==> src/rtl/bank_cmd_sequencer_if.sv <==
// Request/command bundle between the scheduler queue, the bank command sequencer
// and the DIMM command/address assembler.
interface bank_cmd_sequencer_if #(
  parameter int ROW_BITS        = 8,
  parameter int COL_BITS        = 4,
  parameter int PADDR_BITS      = 64,
  parameter int BANK_GROUPS     = 4,
  parameter int BANKS_PER_GROUP = 2
);
  localparam int BG_W = $clog2(BANK_GROUPS);
  localparam int BA_W = $clog2(BANKS_PER_GROUP);

  logic                  req_valid_in;
  logic                  req_ready_out;
  logic [PADDR_BITS-1:0] req_addr_in;
  logic                  req_write_in;
  logic                  cmd_valid_out;
  logic [2:0]            cmd_out;
  logic [BG_W-1:0]       cmd_bg_out;
  logic [BA_W-1:0]       cmd_ba_out;
  logic [ROW_BITS-1:0]   cmd_row_out;
  logic [COL_BITS-1:0]   cmd_col_out;
  logic                  done_out;
  logic [15:0]           row_hit_count_out;

  modport master (
    output req_valid_in, req_addr_in, req_write_in,
    input  req_ready_out, cmd_valid_out, cmd_out, cmd_bg_out, cmd_ba_out,
           cmd_row_out, cmd_col_out, done_out, row_hit_count_out
  );

  modport slave (
    input  req_valid_in, req_addr_in, req_write_in,
    output req_ready_out, cmd_valid_out, cmd_out, cmd_bg_out, cmd_ba_out,
           cmd_row_out, cmd_col_out, done_out, row_hit_count_out
  );
endinterface

==> src/rtl/bank_cmd_sequencer.sv <==
// Turns one memory request at a time into PRECHARGE/ACTIVATE/READ/WRITE,
// tracking the open row per bank and timing each step with a down-counter.
module bank_cmd_sequencer #(
  parameter int ROW_BITS           = 8,
  parameter int COL_BITS           = 4,
  parameter int PADDR_BITS         = 64,
  parameter int BANK_GROUPS        = 4,
  parameter int BANKS_PER_GROUP    = 2,
  parameter int ACTIVATION_LATENCY = 8,
  parameter int PRECHARGE_LATENCY  = 5,
  parameter int CAS_LATENCY        = 22,
  parameter int BURST_LEN          = 8
) (
  input logic clk_in,
  input logic rst_in,
  bank_cmd_sequencer_if.slave bus
);
  localparam int BG_W     = $clog2(BANK_GROUPS);
  localparam int BA_W     = $clog2(BANKS_PER_GROUP);
  localparam int IDX_W    = BG_W + BA_W;
  localparam int NB       = BANK_GROUPS * BANKS_PER_GROUP;
  localparam int ADDR_USE = COL_BITS + BA_W + BG_W + ROW_BITS;
  localparam int RD_LAT   = CAS_LATENCY + BURST_LEN;
  localparam int LAT_MAX  = (RD_LAT > ACTIVATION_LATENCY) ?
                            ((RD_LAT > PRECHARGE_LATENCY) ? RD_LAT : PRECHARGE_LATENCY) :
                            ((ACTIVATION_LATENCY > PRECHARGE_LATENCY) ? ACTIVATION_LATENCY : PRECHARGE_LATENCY);
  localparam int CNT_W    = $clog2(LAT_MAX + 1);

  // Counters are loaded with latency-1 on the edge that registers a command,
  // so the follow-up command/done is registered on the edge it reaches zero.
  localparam logic [CNT_W-1:0] ACT_WAIT = CNT_W'(ACTIVATION_LATENCY - 1);
  localparam logic [CNT_W-1:0] PRE_WAIT = CNT_W'(PRECHARGE_LATENCY - 1);
  localparam logic [CNT_W-1:0] RD_WAIT  = CNT_W'(RD_LAT - 1);
  localparam logic [CNT_W-1:0] WR_WAIT  = CNT_W'(BURST_LEN - 1);

  localparam logic [2:0] CMD_RD  = 3'd0;
  localparam logic [2:0] CMD_WR  = 3'd1;
  localparam logic [2:0] CMD_ACT = 3'd2;
  localparam logic [2:0] CMD_PRE = 3'd3;

  typedef enum logic [2:0] {IDLE, ISSUE, WAIT_PRE, WAIT_ACT, WAIT_DATA} state_t;

  state_t                      state_q, state_d;
  logic [CNT_W-1:0]            cnt_q, cnt_d;
  logic                        wr_q, wr_d;
  logic                        ready_q, ready_d;
  logic                        cmd_valid_q, cmd_valid_d;
  logic [2:0]                  cmd_q, cmd_d;
  logic [BG_W-1:0]             cmd_bg_q, cmd_bg_d;
  logic [BA_W-1:0]             cmd_ba_q, cmd_ba_d;
  logic [ROW_BITS-1:0]         cmd_row_q, cmd_row_d;
  logic [COL_BITS-1:0]         cmd_col_q, cmd_col_d;
  logic                        done_q, done_d;
  logic [15:0]                 hit_q, hit_d;
  logic [NB-1:0]               open_q, open_d;
  logic [NB-1:0][ROW_BITS-1:0] rows_q, rows_d;

  logic [COL_BITS-1:0] in_col;
  logic [BA_W-1:0]     in_ba;
  logic [BG_W-1:0]     in_bg;
  logic [ROW_BITS-1:0] in_row;
  logic [IDX_W-1:0]    in_idx;
  logic [IDX_W-1:0]    cur_idx;
  logic                unused_addr_hi;

  assign in_col  = bus.req_addr_in[0 +: COL_BITS];
  assign in_ba   = bus.req_addr_in[COL_BITS +: BA_W];
  assign in_bg   = bus.req_addr_in[COL_BITS + BA_W +: BG_W];
  assign in_row  = bus.req_addr_in[COL_BITS + BA_W + BG_W +: ROW_BITS];
  assign in_idx  = {in_bg, in_ba};
  // The command field registers double as the latched request fields.
  assign cur_idx = {cmd_bg_q, cmd_ba_q};
  assign unused_addr_hi = ^bus.req_addr_in[PADDR_BITS-1:ADDR_USE];

  always_comb begin
    state_d     = state_q;
    cnt_d       = (cnt_q != '0) ? cnt_q - 1'b1 : cnt_q;
    wr_d        = wr_q;
    cmd_valid_d = 1'b0;
    cmd_d       = cmd_q;
    cmd_bg_d    = cmd_bg_q;
    cmd_ba_d    = cmd_ba_q;
    cmd_row_d   = cmd_row_q;
    cmd_col_d   = cmd_col_q;
    done_d      = 1'b0;
    hit_d       = hit_q;
    open_d      = open_q;
    rows_d      = rows_q;

    case (state_q)
      IDLE: begin
        if (bus.req_valid_in && ready_q) begin
          wr_d        = bus.req_write_in;
          cmd_valid_d = 1'b1;
          cmd_bg_d    = in_bg;
          cmd_ba_d    = in_ba;
          cmd_row_d   = in_row;
          cmd_col_d   = in_col;
          state_d     = ISSUE;
          if (open_q[in_idx] && rows_q[in_idx] == in_row) begin
            cmd_d = bus.req_write_in ? CMD_WR : CMD_RD;
            cnt_d = bus.req_write_in ? WR_WAIT : RD_WAIT;
            if (hit_q != 16'hFFFF) hit_d = hit_q + 16'd1;
          end else if (open_q[in_idx]) begin
            cmd_d          = CMD_PRE;
            cnt_d          = PRE_WAIT;
            open_d[in_idx] = 1'b0;
          end else begin
            cmd_d          = CMD_ACT;
            cnt_d          = ACT_WAIT;
            open_d[in_idx] = 1'b1;
            rows_d[in_idx] = in_row;
          end
        end
      end
      ISSUE: begin
        case (cmd_q)
          CMD_PRE: state_d = WAIT_PRE;
          CMD_ACT: state_d = WAIT_ACT;
          default: state_d = WAIT_DATA;
        endcase
      end
      WAIT_PRE: begin
        if (cnt_q == '0) begin
          cmd_valid_d     = 1'b1;
          cmd_d           = CMD_ACT;
          cnt_d           = ACT_WAIT;
          open_d[cur_idx] = 1'b1;
          rows_d[cur_idx] = cmd_row_q;
          state_d         = WAIT_ACT;
        end
      end
      WAIT_ACT: begin
        if (cnt_q == '0) begin
          cmd_valid_d = 1'b1;
          cmd_d       = wr_q ? CMD_WR : CMD_RD;
          cnt_d       = wr_q ? WR_WAIT : RD_WAIT;
          state_d     = WAIT_DATA;
        end
      end
      WAIT_DATA: begin
        if (cnt_q == '0) begin
          done_d  = 1'b1;
          state_d = IDLE;
        end
      end
      default: state_d = IDLE;
    endcase

    ready_d = (state_d == IDLE);
  end

  always_ff @(posedge clk_in) begin
    if (rst_in) begin
      state_q     <= IDLE;
      cnt_q       <= '0;
      wr_q        <= 1'b0;
      ready_q     <= 1'b1;
      cmd_valid_q <= 1'b0;
      cmd_q       <= '0;
      cmd_bg_q    <= '0;
      cmd_ba_q    <= '0;
      cmd_row_q   <= '0;
      cmd_col_q   <= '0;
      done_q      <= 1'b0;
      hit_q       <= '0;
      open_q      <= '0;
      rows_q      <= '0;
    end else begin
      state_q     <= state_d;
      cnt_q       <= cnt_d;
      wr_q        <= wr_d;
      ready_q     <= ready_d;
      cmd_valid_q <= cmd_valid_d;
      cmd_q       <= cmd_d;
      cmd_bg_q    <= cmd_bg_d;
      cmd_ba_q    <= cmd_ba_d;
      cmd_row_q   <= cmd_row_d;
      cmd_col_q   <= cmd_col_d;
      done_q      <= done_d;
      hit_q       <= hit_d;
      open_q      <= open_d;
      rows_q      <= rows_d;
    end
  end

  assign bus.req_ready_out     = ready_q;
  assign bus.cmd_valid_out     = cmd_valid_q;
  assign bus.cmd_out           = cmd_q;
  assign bus.cmd_bg_out        = cmd_bg_q;
  assign bus.cmd_ba_out        = cmd_ba_q;
  assign bus.cmd_row_out       = cmd_row_q;
  assign bus.cmd_col_out       = cmd_col_q;
  assign bus.done_out          = done_q;
  assign bus.row_hit_count_out = hit_q;
endmodule

==> src/flat_wrapper.sv <==
// flat-port wrapper written by rule: the top's interface ports become plain ports
module bank_cmd_sequencer_flat 
#(
  parameter int ROW_BITS           = 8,
  parameter int COL_BITS           = 4,
  parameter int PADDR_BITS         = 64,
  parameter int BANK_GROUPS        = 4,
  parameter int BANKS_PER_GROUP    = 2,
  parameter int ACTIVATION_LATENCY = 8,
  parameter int PRECHARGE_LATENCY  = 5,
  parameter int CAS_LATENCY        = 22,
  parameter int BURST_LEN          = 8
)
  (clk_in, rst_in, bus_req_valid_in, bus_req_addr_in, bus_req_write_in, bus_req_ready_out, bus_cmd_valid_out, bus_cmd_out, bus_cmd_bg_out, bus_cmd_ba_out, bus_cmd_row_out, bus_cmd_col_out, bus_done_out, bus_row_hit_count_out);
  bank_cmd_sequencer_if #(.ROW_BITS(ROW_BITS), .COL_BITS(COL_BITS), .PADDR_BITS(PADDR_BITS), .BANK_GROUPS(BANK_GROUPS), .BANKS_PER_GROUP(BANKS_PER_GROUP)) bus_i ();
  input logic clk_in;
  input logic rst_in;
  input wire logic [$bits(bus_i.req_valid_in)-1:0] bus_req_valid_in;
  input wire logic [$bits(bus_i.req_addr_in)-1:0] bus_req_addr_in;
  input wire logic [$bits(bus_i.req_write_in)-1:0] bus_req_write_in;
  output wire logic [$bits(bus_i.req_ready_out)-1:0] bus_req_ready_out;
  output wire logic [$bits(bus_i.cmd_valid_out)-1:0] bus_cmd_valid_out;
  output wire logic [$bits(bus_i.cmd_out)-1:0] bus_cmd_out;
  output wire logic [$bits(bus_i.cmd_bg_out)-1:0] bus_cmd_bg_out;
  output wire logic [$bits(bus_i.cmd_ba_out)-1:0] bus_cmd_ba_out;
  output wire logic [$bits(bus_i.cmd_row_out)-1:0] bus_cmd_row_out;
  output wire logic [$bits(bus_i.cmd_col_out)-1:0] bus_cmd_col_out;
  output wire logic [$bits(bus_i.done_out)-1:0] bus_done_out;
  output wire logic [$bits(bus_i.row_hit_count_out)-1:0] bus_row_hit_count_out;
  assign bus_i.req_valid_in = bus_req_valid_in;
  assign bus_i.req_addr_in = bus_req_addr_in;
  assign bus_i.req_write_in = bus_req_write_in;
  assign bus_req_ready_out = bus_i.req_ready_out;
  assign bus_cmd_valid_out = bus_i.cmd_valid_out;
  assign bus_cmd_out = bus_i.cmd_out;
  assign bus_cmd_bg_out = bus_i.cmd_bg_out;
  assign bus_cmd_ba_out = bus_i.cmd_ba_out;
  assign bus_cmd_row_out = bus_i.cmd_row_out;
  assign bus_cmd_col_out = bus_i.cmd_col_out;
  assign bus_done_out = bus_i.done_out;
  assign bus_row_hit_count_out = bus_i.row_hit_count_out;
  bank_cmd_sequencer #(.ROW_BITS(ROW_BITS), .COL_BITS(COL_BITS), .PADDR_BITS(PADDR_BITS), .BANK_GROUPS(BANK_GROUPS), .BANKS_PER_GROUP(BANKS_PER_GROUP), .ACTIVATION_LATENCY(ACTIVATION_LATENCY), .PRECHARGE_LATENCY(PRECHARGE_LATENCY), .CAS_LATENCY(CAS_LATENCY), .BURST_LEN(BURST_LEN)) u_core (.clk_in(clk_in), .rst_in(rst_in), .bus(bus_i));
endmodule
==> config.mk <==
export PLATFORM = ihp-sg13g2
export DESIGN_NAME = bank_cmd_sequencer_flat
export DESIGN_NICKNAME = d
export VERILOG_FILES = /design/src/rtl/bank_cmd_sequencer_if.sv /design/src/rtl/bank_cmd_sequencer.sv /design/src/flat_wrapper.sv
export SDC_FILE = /design/constraint.sdc
export NUM_CORES = 1
export LEC_CHECK = 0
export ABC_AREA = 0
export BUFFER_PORTS_ARGS = -buffer_cell sg13g2_buf_4
export CAP_MARGIN = 20
export CORE_MARGIN = 20
export CORE_UTILIZATION = 60
export DETAILED_ROUTE_END_ITERATION = 8
export MAX_ROUTING_LAYER = Metal4
export PLACE_DENSITY = 0.84
export SYNTH_ARGS = -nofsm -noshare
export SYNTH_HDL_FRONTEND = slang
export SYNTH_SLANG_ARGS = --single-unit
export TNS_END_PERCENT = 20
==> constraint.sdc <==
create_clock -name clk_in -period 3.61 [get_ports clk_in]
set_input_delay 0.1805 -clock clk_in [delete_from_list [all_inputs] [get_ports clk_in]]
set_output_delay 0.1805 -clock clk_in [all_outputs]
set_load 0.02 [all_outputs]
==> results of run 1 <==
## worst reg2reg max path, stage delays in order, from the launching register on
cell,delay [ps]
dfrbpq_1,180
nor2b_2,170
nand2b_1,150
buf_1,190
buf_1,170
nor3_1,480
o21ai_1,320
buf_1,200
nor2b_1,110
nor3_1,130
## Yosys cell counts, types with 18 or more instances
cell / instances / area, µm²
o21ai_1: 24 / 218
nor3_1: 76 / 689
buf_1: 60 / 435
a221oi_1: 78 / 1130
a21oi_1: 42 / 381
buf_2: 18 / 163
and2_1: 38 / 345
dfrbpq_1: 117 / 5730
mux2_1: 31 / 562
nor2b_1: 73 / 662
nor2_1: 41 / 298
nand2_1: 49 / 356
## flip-flops by register name (all words and copies together), names as in the netlist
register	cells
u_core.rows_q	64
u_core.bus.row_hit_count_out	16
u_core.bus.cmd_row_out	8
u_core.open_q	8
u_core.cnt_q	5
u_core.bus.cmd_col_out	4
u_core.state_q	3
u_core.bus.cmd_bg_out	2
u_core.bus.cmd_out	2
u_core.bus.cmd_ba_out	1
u_core.bus.cmd_valid_out	1
u_core.bus.done_out	1
u_core.bus.req_ready_out	1
u_core.wr_q	1
## power by group through the flow
stage	registers [µW]	logic [µW]	clock network, µW
floorplan	1900	276	0
global placement	1900	377	0
detailed placement	1910	391	0
global route	1900	452	1920
finish	1900	417	1840
CTS	1890	403	1840
## through the flow
stage / hold WS, ps / utilization, % / setup WS (ps)
after global placement: 280 / 69.0 / 1070
after floorplan: 268 / - / 1930
final: 26.7 / 77.5 / 1340
after detailed placement: 287 / 69.0 / 1050
after CTS: 4.14 / 77.5 / 1400
after global routing: 17.5 / 77.5 / 1170
## final timing paths
kind	end	slack (ps)
setup reg to reg	u_core.rows_q[26]	1350
hold reg to reg	u_core.rows_q[60]	300
setup / recovery	u_core.open_q[4]	1340
hold / removal	u_core.bus.cmd_row_out[2]	30
## routing by layer
| layer | global-route usage (%) | part of all wire [%] | vias up |
|---|---|---|---|
| Metal5 | - | 0 | - |
| Metal4 | 0.996 | 8.5 | 0 |
| Metal3 | 17.1 | 43 | 439 |
| Metal2 | 30.1 | 49 | 3065 |
| Metal1 | - | - | 3194 |
## logic make-up after synthesis
logic type	count (synthesis)	share of synthesized area, %
AOI/OAI and AO/OA	152	14.5
xor gates and xnor gates	10	1.15
buffers and inverters	96	7.51
DFF	117	45.6
muxes	39	6.89
other	2	0.115
and+or+nand+nor	341	24.3
## cell type report
type	instances	share of cell area [%]
repair buffers	154	10.2
clock buffers	49	9.60
inverters	4	0.151
clock inverters	11	0.382
tie cells	118	5.47
multi-input cells	542	37.6
flip-flops and latches	117	36.6
## timing repair
| action | CTS | global route |
|---|---|---|
| resized for setup | 0 | 0 |
| hold buffers | 10 | 0 |
| setup buffers | 0 | 0 |
| endpoints found under the hold margin | 10 | 0 |
| setup endpoints to repair | 0 | 0 |
==> impl_metrics.ini, run 1 <==
[power_and_ir_drop]
p_clk_share_pct = 44.4
sw_frac_of_total_pct = 19.8
power.total_uw = 4160
peakVddDrop_mv = 6.57
internal-power_uw = 3330
p_leak_uw = 0.408
p_comb_share_pct = 10.0
total_switching_power_uw = 821
sequential_share_of_power_pct = 45.6
power.density_cell_area_mw_per_mm2 = 265

[detailed_routing]
wl_per_cell_um = 29.2
detailroute.wirelength.metal4_um = 2470
detailroute.wirelength.metal3_um = 12400
drt_pass_1_iters = 5
drt_drc = 0
routed_wl_um = 29100
antenna_left = 0
num_vias = 6698
wirelength_metal2_um = 14200
drt_first_iter_violations = 529
vias_per_cell = 6.73

[clocking]
clkLatencyLatePin_ps = 370
cts-buffers-inserted = 49
clkSlewWorstSetupHoldPaths_ps = 20
clkSinkCount = 117
clock-root-buffer = buf_8
htreeDepth = 5
clk_path_buf_depth = 3
tritoncts = done

[setup_path]
critical_path_cell_count = 13
critPathMaxFanout = 8
worstReg2RegStart = u_core.state_q[1]
worst_path_largest_cell_delay_ps = 360
crit_path_top_delay_cell = nor3_2
reg2reg_depth = 9
critPathLaunchType = input pin
cpLargestDelayFamily = simple AND/OR/NAND/NOR gates
timing_worst_setup_path_type = in -> reg
crit_path_dat_ps = 2470
crit_path_start = bus_req_addr_in[5]
path_cells = buf_4 -> buf_1 -> buf_1 -> buf_1 -> nor2b_1 -> a22oi_1 -> nand4_1 -> xnor2_1 -> nand3_1 -> nor3_2 -> nor2_2 -> buf_1 -> a221oi_1
cpMostUsedCell = buf_1
timing.critical_path.required_ps = 3810
worstPathBufferInverterCount = 5
endpoint_kind = register

[timing]
tightest_slew_ps = 695
rsz0062_at_grt = false
final_period_minus_worst_setup_slack_ps = 2270
layout_worst_path_cycle_share_pct = 62.9
final_hold_viol_count = 0
maxSlewViolCount = 0
setup_tns_ps = 0
drv_fanout = 1
fmax_mhz = 440
final_setup_violation_count = 0
skew_ps = 8.45
slew_headroom_pct = 72.3

[global_route]
groute.usage.overall_pct = 16.2
first_global_vias = 6545
grt_first_pass_wirelength_um = 45900
grt_start_max_net_pins = 17
antenna_found_initial = 0
grt.overflow.total = 0

[place]
portBuffers = 54
post_dp_cell_area_mm2 = 0.0139
gp_congestion = 0.641
total_instance_count_after_detailed_placement = 925
post-dp-hpwl_um = 20900

[final_layout]
layout.cells.most_common_list = 117 x dfrbpq_1, 117 x tiehi, 90 x buf_1, 78 x a221oi_1, 76 x nor3_1
flow.area_growth_from_synthesis_pct = 24.5
num_antenna_cells = 0
share_of_cells_above_drive_strength_1_pct = 11.1
fin_area_mm2 = 0.0157
stdcell_count = 995
finish.net_count = 1054
multi_input_comb_area_mm2 = 0.00589
area.sequential_mm2 = 0.00573
fill_cells = 780

[synth]
post_synth_inst_count = 757
synth.lib_cells_used.distinct = 38
synth_area_mm2 = 0.0126
synth-seq-area-share_pct = 45.6
syn_area_per_cell_um2 = 16.6
synth-main-ff-cell = dfrbpq_1
ys_warnings = 1
yosys_register_bits = 117

[floorplan]
die_width_um = 185
coreArea_mm2 = 0.0202
start_util_pct = 62.3
tap-cell-count = 0
fp.dieH_um = 185
io_pins = 105
floorplan.rows = 37
die_area_mm2 = 0.0341

[status]
violated_checks = max-fanout violations
status = complete, but fails checks

[worst_hold_path]
hold_depth = 3
holdCritStartpoint = bus_req_addr_in[9]
hold_path_class = in -> reg

[flow_run]
drv.max_cap_violation_count = 0
(Power assumes the default switching activity.)
==> run 2: changes to the inputs <==
Settings changed: ABC_AREA 0 to 1, CORE_UTILIZATION 60 to 59, PLACE_DENSITY 0.84 to 0.82.
Clock period 3.61 ns to 2.4 ns, I/O delays scaled along.
==> run 2 against run 1 <==
  * The run still ends with max-fanout violations unresolved
  * Clock-buffer cell count stayed put
  * Synthesized cell count grew 41%
  * Final cell count grew 36%
  * Non-clock buffer count rose by 15
  * Critical endpoint is now u_core.rows_q[5]
  * Register-to-register slack worse by 1000 ps
  * Worst hold slack better by 16 ps
  * Routed wire length increased by 12%
  * First-iteration DRC count up 34%
  * Cell area increased by 10%
  * Highest routed layer unchanged
  * Sequential share of layout area fell by 3.4 points
  * Global-route usage grew 0.27 points
  * Via count rose by 18%
==> impl_metrics.ini, run 2 <==
[synth]
post_synth_main_area_contributors = dfrbpq_1 42%, nand2_1 14%, nand3_1 6.1%, a22oi_1 5.2%, nor2_1 4.8%
synth.lib_cells_used.distinct = 30
synth-seq-area-share_pct = 41.7
ys_warnings = 1
post_synth_inst_count = 1065
synth_area_mm2 = 0.0137
most_instantiated_cells_after_synthesis = 265 x nand2_1, 118 x inv_1, 117 x dfrbpq_1
synthMostInstantiatedCell = nand2_1
netlist.top_cell.by_area = dfrbpq_1
synth_top_area_share_pct = 41.7
yosys_register_bits = 117
synth-main-ff-cell = dfrbpq_1
syn_area_per_cell_um2 = 12.9

[power_and_ir_drop]
peakVddDrop_mv = 11.1
power.density_cell_area_mw_per_mm2 = 396
p_leak_uw = 0.436

[final_layout]
area.sequential_mm2 = 0.00573
fill_cells = 1032
largest_register_ffs = 64
layout.cells.most_common_list = 265 x nand2_1, 129 x inv_1, 117 x dfrbpq_1, 117 x tiehi, 93 x nand3_1
flow.area_growth_from_synthesis_pct = 25.8
layout.cells.most_common = nand2_1
final_core_utilization_pct = 77.0
num_antenna_cells = 0
finish.net_count = 1408
multi_input_comb_area_mm2 = 0.00653
share_of_cells_above_drive_strength_1_pct = 12.2
largest_register = u_core.rows_q

[timing]
final_hold_viol_count = 0
setup_tns_ps = 0
fmax_mhz = 437
drv_fanout = 1
tightest_slew_ps = 653
final_period_minus_worst_setup_slack_ps = 2290
final_setup_violation_count = 0
rsz0062_at_grt = true
slew_headroom_pct = 73.9
layout_worst_path_cycle_share_pct = 95.3
maxSlewViolCount = 0
skew_ps = 8.17

[place]
portBuffers = 54
post-dp-hpwl_um = 23400
gp_congestion = 0.665

[floorplan]
start_util_pct = 61.2
coreArea_mm2 = 0.0224
tap-cell-count = 0
io_pins = 105
floorplan.rows = 39
die_area_mm2 = 0.0371
die_width_um = 193
fp.dieH_um = 193

[setup_path]
critPathLaunchType = input pin
critPathMaxFanout = 8
timing_worst_setup_path_type = in -> reg
crit_path_start = bus_req_addr_in[6]
worstReg2RegStart = u_core.cnt_q[0]
endpoint_kind = register
timing.critical_path.required_ps = 2640
crit_path_dat_ps = 2530

[detailed_routing]
drt_drc = 0
num_vias = 7882
wl_per_cell_um = 24.2
top_layer = Metal4
antenna_left = 0
drt_first_iter_violations = 708
vias_per_cell = 5.84
wirelength_metal2_um = 15200
detailroute.wirelength.metal3_um = 14400
detailroute.wirelength.metal4_um = 3130
routed_wl_um = 32700
drt_pass_1_iters = 5

[global_route]
groute.usage.overall_pct = 16.4
grt_start_max_net_pins = 17
antenna_found_initial = 0
grt_first_pass_wirelength_um = 49800
first_global_vias = 7524
grt.overflow.total = 0

[status]
violated_checks = max-fanout violations
status = complete, but fails checks

[clocking]
clock-root-buffer = buf_8
clk_path_buf_depth = 3
clkSlewWorstSetupHoldPaths_ps = 20
cts-buffers-inserted = 49
clkSinkCount = 117
clkLatencyLatePin_ps = 370
tritoncts = done
htreeDepth = 5

[worst_hold_path]
holdCritStartpoint = rst_in
hold_path_class = in -> reg

[flow_run]
drv.max_cap_violation_count = 0
## run 2: changes by cell type after synthesis, moves of 61 or more
| cell | change |
|---|---|
| nand2_1 | +216 |
| inv_1 | +115 |
| nand3_1 | +82 |
| a221oi_1 | -78 |
| nor3_1 | -67 |
| a22oi_1 | +61 |
## run 2: path summary, 6_finish.rpt
kind	to	slack [ps]	depth (start not counted)
max	u_core.rows_q[5]	110	18
min	u_core.rows_q[35]	40	4
max reg2reg	u_core.rows_q[5]	310	12
min reg2reg	u_core.open_q[7]	280	2
## run 2: cell type report
cell class | count | share of cell area, %
multi-input combinational | 758 | 37.8
sequential | 117 | 33.2
timing repair buffer | 169 | 10.8
clock buffer | 49 | 8.71
tie | 118 | 4.96
inverter | 127 | 4.20
clock inverter | 11 | 0.347
## run 2: stage by stage
stage	hold slack, ps	total power [µW]	std cells	setup WS, ps	instance area [µm²]
6_report	42.6	6830	1349	113	17300
4_1_cts	24.3	6790	1343	18.0	17200
3_3_place_gp	270	3950	1267	124	15400
2_1_floorplan	220	3670	1181	784	14600
5_1_grt	43.2	7050	1349	-1.87	17300
3_5_place_dp	274	3980	1267	65.8	15400
## run 2: metal layers
layer | vias to the layer above | track usage (%)
Metal1 | 3964 | -
Metal2 | 3496 | 29.3
Metal3 | 422 | 18.7
Metal4 | 0 | 0.608
Metal5 | - | -
## run 2: logic make-up (layout without fill, tap and decap cells)
kind of cell,after synthesis,after routing,synth area share (%)
compound gates,166,166,11.9
other cells,2,118,0.106
simple gates,589,589,35.3
buf+inv,188,356,10.7
xor+xnor,3,3,0.317
flops,117,117,41.7
## run 2: where the power goes
group	internal, µW	switching (µW)
logic	378	669
registers	2900	98.5
clock network	1990	803
## run 2: critical path: stages
cell and delay, ps:
dlygate4sd3_1 360, buf_4 130, nand2_1 120, nor2_2 170, nand2_1 190, nand2_1 70
nor2_1 100, nand2_1 80, nand2_1 110, nand2_1 60, nor2_1 40, nor2b_2 90
nand3_1 50, buf_2 170, nand4_1 410, nand2_1 110, nand2_1 70, nor2b_1 70
## run 2: timing repair
item	CTS	global route
gates resized for setup	0	3
setup buffers	0	6
hold buffers	16	0
setup endpoints to repair	0	70
hold endpoints to repair	16	0
==> run 3: changes to the inputs <==
Settings changed: CORE_UTILIZATION 59 to 53, PLACE_DENSITY 0.82 to 0.78, TNS_END_PERCENT 20 to 30.
Clock period 2.4 ns to 2 ns, I/O delays scaled along.
==> run 3 against run 2 <==
  * The run still ends with max-fanout violations unresolved
  * Combinational power rose by 21%
  * Sequential power rose by 20%
  * Global-route usage fell by 1.4 points
  * Non-clock buffer count rose by 27
  * Critical path depth fell by 1
  * Critical endpoint is now u_core.bus.row_hit_count_out[7]
  * Largest cell class unchanged
  * Largest power group unchanged
  * Highest routed layer unchanged
==> impl_metrics.ini, run 3 (synthesis results as in run 2) <==
[clocking]
tritoncts = done
clkSlewWorstSetupHoldPaths_ps = 20
clock-root-buffer = buf_8
htreeDepth = 5
clk_path_buf_depth = 3
cts-buffers-inserted = 49
clkSinkCount = 117
clkLatencyLatePin_ps = 370

[floorplan]
tap-cell-count = 0
fp.dieH_um = 201
die_area_mm2 = 0.0404
floorplan.rows = 41
coreArea_mm2 = 0.0249
die_width_um = 201
io_pins = 105
start_util_pct = 55.1

[setup_path]
reg2reg_depth = 17
ff2ff_setup_slack_ps = 120
worst_path_largest_cell_delay_ps = 210
cpMostUsedCell = nand2_2
critical_path_cell_count = 17
crit_path_start = u_core.bus.row_hit_count_out[0]
worstReg2RegStart = u_core.bus.row_hit_count_out[0]
endpoint_of_the_worst_setup_timing_path = u_core.bus.row_hit_count_out[7]
endpoint_kind = register
timing.critical_path.required_ps = 2230
crit_path_top_delay_cell = dfrbpq_1
crit-reg2reg-capture = u_core.bus.row_hit_count_out[7]
critPathMaxFanout = 8
worstPathBufferInverterCount = 1
critPathLaunchType = register
cpLargestDelayFamily = simple AND/OR/NAND/NOR gates
path_cells = nand2_2 -> nor2b_2 -> nand2_2 -> nor2b_2 -> nand2_2 -> nor2b_2 -> nand3_1 -> nor3_2 -> nand2_2 -> nor3_2 -> nand2_1 -> nand2_1 -> nand2_2 -> buf_8 -> nand2_1 -> nand2_1 -> nor2_1
crit_path_dat_ps = 2110
timing_worst_setup_path_type = reg -> reg

[final_layout]
share_of_cells_above_drive_strength_1_pct = 13.5
finish.net_count = 1435
fin_area_mm2 = 0.0176
area.sequential_mm2 = 0.00573
num_antenna_cells = 0
largest_register_ffs = 64
largest_register = u_core.rows_q
layout.cells.most_common_list = 263 x nand2_1, 128 x inv_1, 117 x dfrbpq_1, 117 x tiehi, 93 x nand3_1
flow.area_growth_from_synthesis_pct = 27.8
final_core_utilization_pct = 70.4
multi_input_comb_area_mm2 = 0.00653
fill_cells = 1222
layout.cells.most_common = nand2_1
stdcell_count = 1376

[global_route]
grt_start_max_net_pins = 17
antenna_found_initial = 0
first_global_vias = 7487
grt.overflow.total = 0
grt_first_pass_wirelength_um = 49900
groute.usage.overall_pct = 15.1

[detailed_routing]
drt_first_iter_violations = 598
antenna_left = 0
routed_wl_um = 32600
drt_pass_1_iters = 5
drt_drc = 0
wl_per_cell_um = 23.7
vias_per_cell = 5.66
num_vias = 7786

[flow_run]
drv.max_cap_violation_count = 0

[status]
violated_checks = max-fanout violations
status = complete, but fails checks

[timing]
maxSlewViolCount = 0
drv_fanout = 1
tightest_slew_ps = 599
final_period_minus_worst_setup_slack_ps = 1880
fmax_mhz = 532
slew_headroom_pct = 76.1
fin_worst_hold_slack_ps = 102
layout_worst_path_cycle_share_pct = 94.0
final_setup_violation_count = 0
final_hold_viol_count = 0
skew_ps = 5.02

[worst_hold_path]
hold_path_class = in -> reg

[place]
portBuffers = 54
gp_congestion = 0.672
post_dp_cell_area_mm2 = 0.0157
total_instance_count_after_detailed_placement = 1294
post-dp-hpwl_um = 23800

[power_and_ir_drop]
p_leak_uw = 0.575
power.density_cell_area_mw_per_mm2 = 467
power.total_uw = 8210
peakVddDrop_mv = 30.7
run 3: changes by cell type in the layout (fill, tap and decap cells not counted), sizes merged:
cell  change
buf      +27
run 3: cell type report:
type / count / share of cell area [%]
tie: 118 / 4.88
inverter: 127 / 4.14
multi-input combinational: 758 / 37.2
sequential: 117 / 32.7
clock buffer: 49 / 8.57
clock inverter: 11 / 0.341
timing repair buffer: 196 / 12.2
run 3: power by group:
group / switching, µW / internal, µW
logic: 811 / 462
registers: 108 / 3480
clock network: 962 / 2380
run 3: metrics by stage:
stage | TNS, ps | setup slack (ps)
finish | 0 | 119
floorplan | 0 | 384
global placement | 0 | 52.4
detailed placement | -88.2 | -18.7
global route | -45.3 | -30.9
CTS | 0 | 88.9
run 3: worst min-delay path, cell delays in order:
cell and delay, ps:
buf_4 90, inv_4 40, buf_2 120, a21oi_1 80
run 3: per-layer routing:
metal	track usage [%]	up-vias	wire (µm)
Metal3	17.2	388	14100
Metal4	0.785	0	2870
Metal5	-	-	0
Metal2	26.7	3383	15600
Metal1	-	4015	-
run 3: worst min-delay path by stage:
stage | cells after the start | slack [ps] | end | from
finish | 4 | 100 | u_core.bus.cmd_ba_out | bus_req_addr_in[4]
global route | 4 | 90 | u_core.bus.cmd_ba_out | bus_req_addr_in[4]
CTS | 4 | 80 | u_core.bus.cmd_ba_out | bus_req_addr_in[4]
detailed placement | 2 | 250 | u_core.bus.row_hit_count_out[15] | rst_in
global placement | 2 | 250 | u_core.bus.row_hit_count_out[15] | rst_in
floorplan | 2 | 200 | u_core.bus.cmd_col_out[0] | bus_req_addr_in[0]
run 3: timing repair:
item	CTS	global route
setup buffers	0	6
gates resized for setup	0	3
endpoints found under the setup margin	0	27
hold buffers	16	0
endpoints found under the hold margin	18	0
